`config.mk`:
```
export PLATFORM = asap7
export DESIGN_NAME = wb_regfile
export DESIGN_NICKNAME = d
export VERILOG_FILES = /design/src/rtl/wb_regfile_pkg.sv /design/src/rtl/wb_stage_reg.sv /design/src/rtl/wb_regfile.sv
export SDC_FILE = /design/constraint.sdc
export NUM_CORES = 2
export LEC_CHECK = 0
export BUFFER_PORTS_ARGS = -buffer_cell BUFx4_ASAP7_75t_R
export CAP_MARGIN = 5
export CORE_AREA = 1 1 44.9 45.1
export CORNER = BC
export CTS_BUF_LIST = BUFx8_ASAP7_75t_R BUFx16f_ASAP7_75t_R
export CTS_CLUSTER_SIZE = 16
export DETAILED_ROUTE_END_ITERATION = 12
export DIE_AREA = 0 0 45.9 46.1
export PLACE_DENSITY = 0.66
export SYNTH_ARGS = -nofsm -noshare
export SYNTH_HDL_FRONTEND = slang
export SYNTH_SLANG_ARGS = --single-unit
export TNS_END_PERCENT = 5
```
`constraint.sdc`:
```
# times in ps, capacitances in fF
create_clock -name clk -period 630 [get_ports clk]
set_input_delay 126 -clock clk [delete_from_list [all_inputs] [get_ports clk]]
set_output_delay 126 -clock clk [all_outputs]
set_load 5 [all_outputs]
```
`src/rtl/wb_regfile_pkg.sv`:
```
// wb_regfile_pkg: shared processor constants (datapath width, register address width, zero register)
// Used by the register file, the ALU and the decoder.
package wb_regfile_pkg;
    localparam int DEF_DATA_W = 32;
    localparam int DEF_ADDR_W = 5;
    localparam int ZERO_REG   = 0;
endpackage

```
`src/rtl/wb_stage_reg.sv`:
```
// wb_stage_reg: write-back pipeline register holding one pending register write
// Ports: clk, rst_n (async active-low); in_valid/in_addr/in_data captured every edge;
//        wb_valid/wb_addr/wb_data present the staged write to the register file.
module wb_stage_reg
    import wb_regfile_pkg::*;
#(
    parameter int DATA_W = DEF_DATA_W,
    parameter int ADDR_W = DEF_ADDR_W
) (
    input  logic              clk,
    input  logic              rst_n,
    input  logic              in_valid,
    input  logic [ADDR_W-1:0] in_addr,
    input  logic [DATA_W-1:0] in_data,
    output logic              wb_valid,
    output logic [ADDR_W-1:0] wb_addr,
    output logic [DATA_W-1:0] wb_data
);
    always_ff @(posedge clk or negedge rst_n) begin
        if (!rst_n) begin
            wb_valid <= 1'b0;
            wb_addr  <= '0;
            wb_data  <= '0;
        end else begin
            wb_valid <= in_valid;
            wb_addr  <= in_addr;
            wb_data  <= in_data;
        end
    end
endmodule

```
`src/rtl/wb_regfile.sv`:
```
// wb_regfile: 2-read register file with a staged write-back and bypass of the staged value
// Ports: clk, rst_n (async active-low); inrs/inrt read addresses -> dataout1/dataout2 (combinational);
//        inrd/inaluresult/inrw ALU write request (staged one edge, committed the next);
//        wrcount saturating count of committed writes.
module wb_regfile
    import wb_regfile_pkg::*;
#(
    parameter int DATA_W = DEF_DATA_W,
    parameter int ADDR_W = DEF_ADDR_W
) (
    input  logic              clk,
    input  logic              rst_n,
    input  logic [ADDR_W-1:0] inrs,
    input  logic [ADDR_W-1:0] inrt,
    input  logic [ADDR_W-1:0] inrd,
    input  logic [DATA_W-1:0] inaluresult,
    input  logic              inrw,
    output logic [DATA_W-1:0] dataout1,
    output logic [DATA_W-1:0] dataout2,
    output logic [15:0]       wrcount
);
    localparam int NREG = 2 ** ADDR_W;
    localparam logic [ADDR_W-1:0] ZERO = ADDR_W'(ZERO_REG);

    logic              wb_valid;
    logic [ADDR_W-1:0] wb_addr;
    logic [DATA_W-1:0] wb_data;
    logic [DATA_W-1:0] regs [NREG];
    logic              commit;

    wb_stage_reg #(.DATA_W(DATA_W), .ADDR_W(ADDR_W)) u_stage (
        .clk      (clk),
        .rst_n    (rst_n),
        .in_valid (inrw),
        .in_addr  (inrd),
        .in_data  (inaluresult),
        .wb_valid (wb_valid),
        .wb_addr  (wb_addr),
        .wb_data  (wb_data)
    );

    // A staged write to the zero register is dropped entirely, including from the count.
    assign commit = wb_valid && (wb_addr != ZERO);

    always_ff @(posedge clk or negedge rst_n) begin
        if (!rst_n) begin
            for (int i = 0; i < NREG; i++) regs[i] <= '0;
            wrcount <= '0;
        end else if (commit) begin
            regs[wb_addr] <= wb_data;
            if (wrcount != 16'hFFFF) wrcount <= wrcount + 16'd1;
        end
    end

    // The staged value is not yet in the array, so it is forwarded to any matching reader.
    always_comb begin
        dataout1 = (inrs == ZERO) ? '0 : (commit && inrs == wb_addr) ? wb_data : regs[inrs];
        dataout2 = (inrt == ZERO) ? '0 : (commit && inrt == wb_addr) ? wb_data : regs[inrt];
    end
endmodule

```
==> reports/qor.yml <==
route:
  drt_iter0_drc: 2825
  wl_m3_um: 16710
  wl_m4_um: 6528
  vias: 80730
  drc: 0
  viasPerCell: 9.688
  ant_nets: 0
  highest-signal-layer: "M7"
  detail_route.wl_per_cell_um: 4.177
  wirelength_um: 34810
  dr.pass1.iters: 6
  m2_length_um: 10070
clock_tree:
  numCtsBuffers: 75
  htreeDepth: 3
  clock_latency_ps: 79
  clk_pin_slew_ps: 11
  max-clock-path-buffers: 3
  cts_num_sinks: 1046
  ctsHoldBuffers: 0
  postCtsSetupRepairBufs: 0
  cts_tree: "built"
  cts_root_buf: "BUFx16f"
  cts-resized-gates: 0
floorplan:
  rows: 163
  floorplan.die_area_um2: 2116
  initial_core_util: 0.4959
  design.core.area_um2: 1930
  die_w_um: 45.90
  die_h_um: 46.10
  io_pins: 130
timing:
  setup_violations: 3
  finalCriticalPeriod_ps: 652.7
  setup_slack_ps: -22.73
  max_freq_ghz: 1.532
  hold_viol: 0
  worst_clock_skew_ps: 10.46
  tightest_slew_ps: 295.2
  fin_tns_setup_ps: -43.31
  period_share: 1.036
  final_max_slew_viol_count: 0
  slew_headroom: 0.07736
  rsz0062_at_grt: "no"
  hold_slack_ps: 40.01
final_layout:
  num-nets-final: 7972
  drive_gt1_frac: 0.3324
  fin_area_um2: 1020
  finalNonFillerCells: 8333
  n_antenna_cell: 0
  area_growth_pct: 6.559
synthesis:
  synthesis.area_um2: 957.0
  ys.warnings.count: 1
  synth_seq_cells: 1046
  synth.avg_cell_area_um2: 0.1324
  synthCells: 7229
  ys_seq_area_frac: 0.4143
  ys_types: 44
min_path:
  min_path_cells: 1
  hold_class: "flip-flop to flip-flop"
placed_design:
  dp_hpwl_um: 20150
  numPortBuffers: 129
  dp.cells: 8252
  gp_congestion: 0.6235
  postPlaceCellArea_um2: 994.1
critical_path:
  worstPathRequired_ps: 504
  r2r_cells: 5
  crit_fanout: 97
  path_class: "input port to output port"
  cp_data_arrival_time_ps: 527
  crit_path_end_kind: "output port"
  reg2reg_slack_ps: 179
  cp-start-kind: "input port"
status:
  violations: "negative setup slack"
  status: "finished with violations"
pwr:
  pwr-share-seq: 0.415
  combinationalPowerShare: 0.341
  vdd_drop_max_mv: 3.193
  power_uw: 8491
  p_sw_uw: 2800
  pwr-share-clk: 0.245
  p_leak_uw: 0.5076
  netSwitchingFraction: 0.3297
  internal_power_uw: 5691
  cellPowerDensity_nw_per_um2: 8327
global_route:
  grt_pass1_wl_um: 47150
  grt_max_degree: 147
  grt_pass1_vias: 65920
  gr-total-overflow: 0
  grt_usage: 0.1907
run:
  drv_cap: 0
## final timing paths
kind	endpoint	from
min reg2reg	wrcount[15]	wrcount[15]
min in group asynchronous	wrcount[14]	rst_n
min	wrcount[15]	wrcount[15]
max in group asynchronous	regs[201]	rst_n
max reg2reg	regs[407]	u_stage.wb_addr[0]
max	dataout2[15]	inrt[1]
## cell usage in the layout, fill, tap and decap left out, drive strengths merged, types with 45 or more instances in the layout
cell type,netlist,layout
NAND2,1144,1144
OA21,1061,1061
DFFASRHQN,1046,1046
TIEHI,1,1046
OA211,719,719
INV,652,654
AO21,613,613
OR3,420,420
BUF,760,408
AND2,235,235
OA33,110,110
AND3,70,70
NOR2,69,69
AO32,52,52
OR4,46,46
AO221,45,45
## state kept, by name, summed over array words and instances, names as in the netlist
| register | cells |
|---|---|
| regs | 992 |
| u_stage.wb_addr | 5 |
| u_stage.wb_data | 32 |
| u_stage.wb_valid | 1 |
| wrcount | 16 |
## cell usage after synthesis (all sizes together)
| master | count | area (um2) |
|---|---|---|
| OA33 | 110 | 16.04 |
| AND5 | 3 | 0.3499 |
| NOR2 | 69 | 6.211 |
| OAI22 | 6 | 0.8748 |
| NAND2 | 1144 | 100.1 |
| AND4 | 4 | 0.4082 |
| OR2 | 26 | 2.274 |
| OR5 | 5 | 0.5832 |
| AOI221 | 6 | 1.225 |
| DFFASRHQN | 1046 | 396.5 |
| OAI21 | 22 | 2.566 |
| NAND3 | 3 | 0.4811 |
| AO32 | 52 | 6.065 |
| AO22 | 29 | 3.805 |
| AND3 | 70 | 6.138 |
| AOI211 | 7 | 1.225 |
| OA211 | 719 | 83.86 |
| OA222 | 1 | 0.1750 |
| AOI21 | 2 | 0.2333 |
| OA31 | 1 | 0.2187 |
| TIEHI | 1 | 0.04374 |
| AO221 | 45 | 6.561 |
| OA21 | 1061 | 108.3 |
| AND2 | 235 | 20.56 |
| AO31 | 1 | 0.2333 |
| AO222 | 9 | 1.575 |
| INV | 652 | 28.58 |
| OR3 | 420 | 36.74 |
| AO21 | 613 | 53.64 |
| XNOR2 | 20 | 3.251 |
| OR4 | 46 | 4.709 |
| AOI22 | 37 | 5.395 |
| BUF | 760 | 57.43 |
| OA22 | 4 | 0.5832 |
## area by class of cell
cell class,instances,area [um2]
inverter,652,28.65
fill,10200,910.0
clock buffer,77,24.70
clock inverter,3,0.6415
sequential,1046,396.5
timing repair buffer,331,36.01
multi-input combinational,4770,475.6
tie,1046,45.75
tap,408,11.90
## power by group through the flow
stage / registers [uW] / logic (uW) / clock network, uW
after detailed placement: 3550 / 2830 / 0
after CTS: 3520 / 2840 / 2070
after floorplan: 3490 / 2460 / 0
final: 3520 / 2890 / 2080
after global routing: 3550 / 2970 / 2140
after global placement: 3550 / 2810 / 0
## through the flow
| step | utilization | setup WS (ps) |
|---|---|---|
| after global routing | 0.5284 | 9.769 |
| after floorplan | - | 199.0 |
| after detailed placement | 0.5151 | 76.55 |
| final | 0.5284 | -22.73 |
| after global placement | 0.5151 | 80.10 |
| after CTS | 0.5283 | 60.38 |
## layer usage
layer | vias up | track usage
M6 | 8 | 0.0006974
M3 | 9059 | 0.3895
M1 | 25320 | -
M7 | - | 0.001153
M5 | 44 | 0.04678
M2 | 45340 | 0.4176
M4 | 960 | 0.08246
## worst max-delay path, cell delays in order
cell	delay, ps
BUFx12	20
BUFx24	45
BUFx16f	27
OA211x2	66
OA33x2	30
AO21x1	19
AO32x1	27
BUFx4	27
## logic make-up (layout without fill, tap and decap cells)
family | Yosys count | count (layout) | synth area share
buf+inv | 1412 | 1063 | 0.08987
compound gates | 2725 | 2725 | 0.3057
other cells | 1 | 1046 | 0.00004571
xor+xnor | 20 | 20 | 0.003398
flops | 1046 | 1046 | 0.4143
simple gates | 2025 | 2025 | 0.1866
Note: power is estimated with default switching activity, not from simulation.
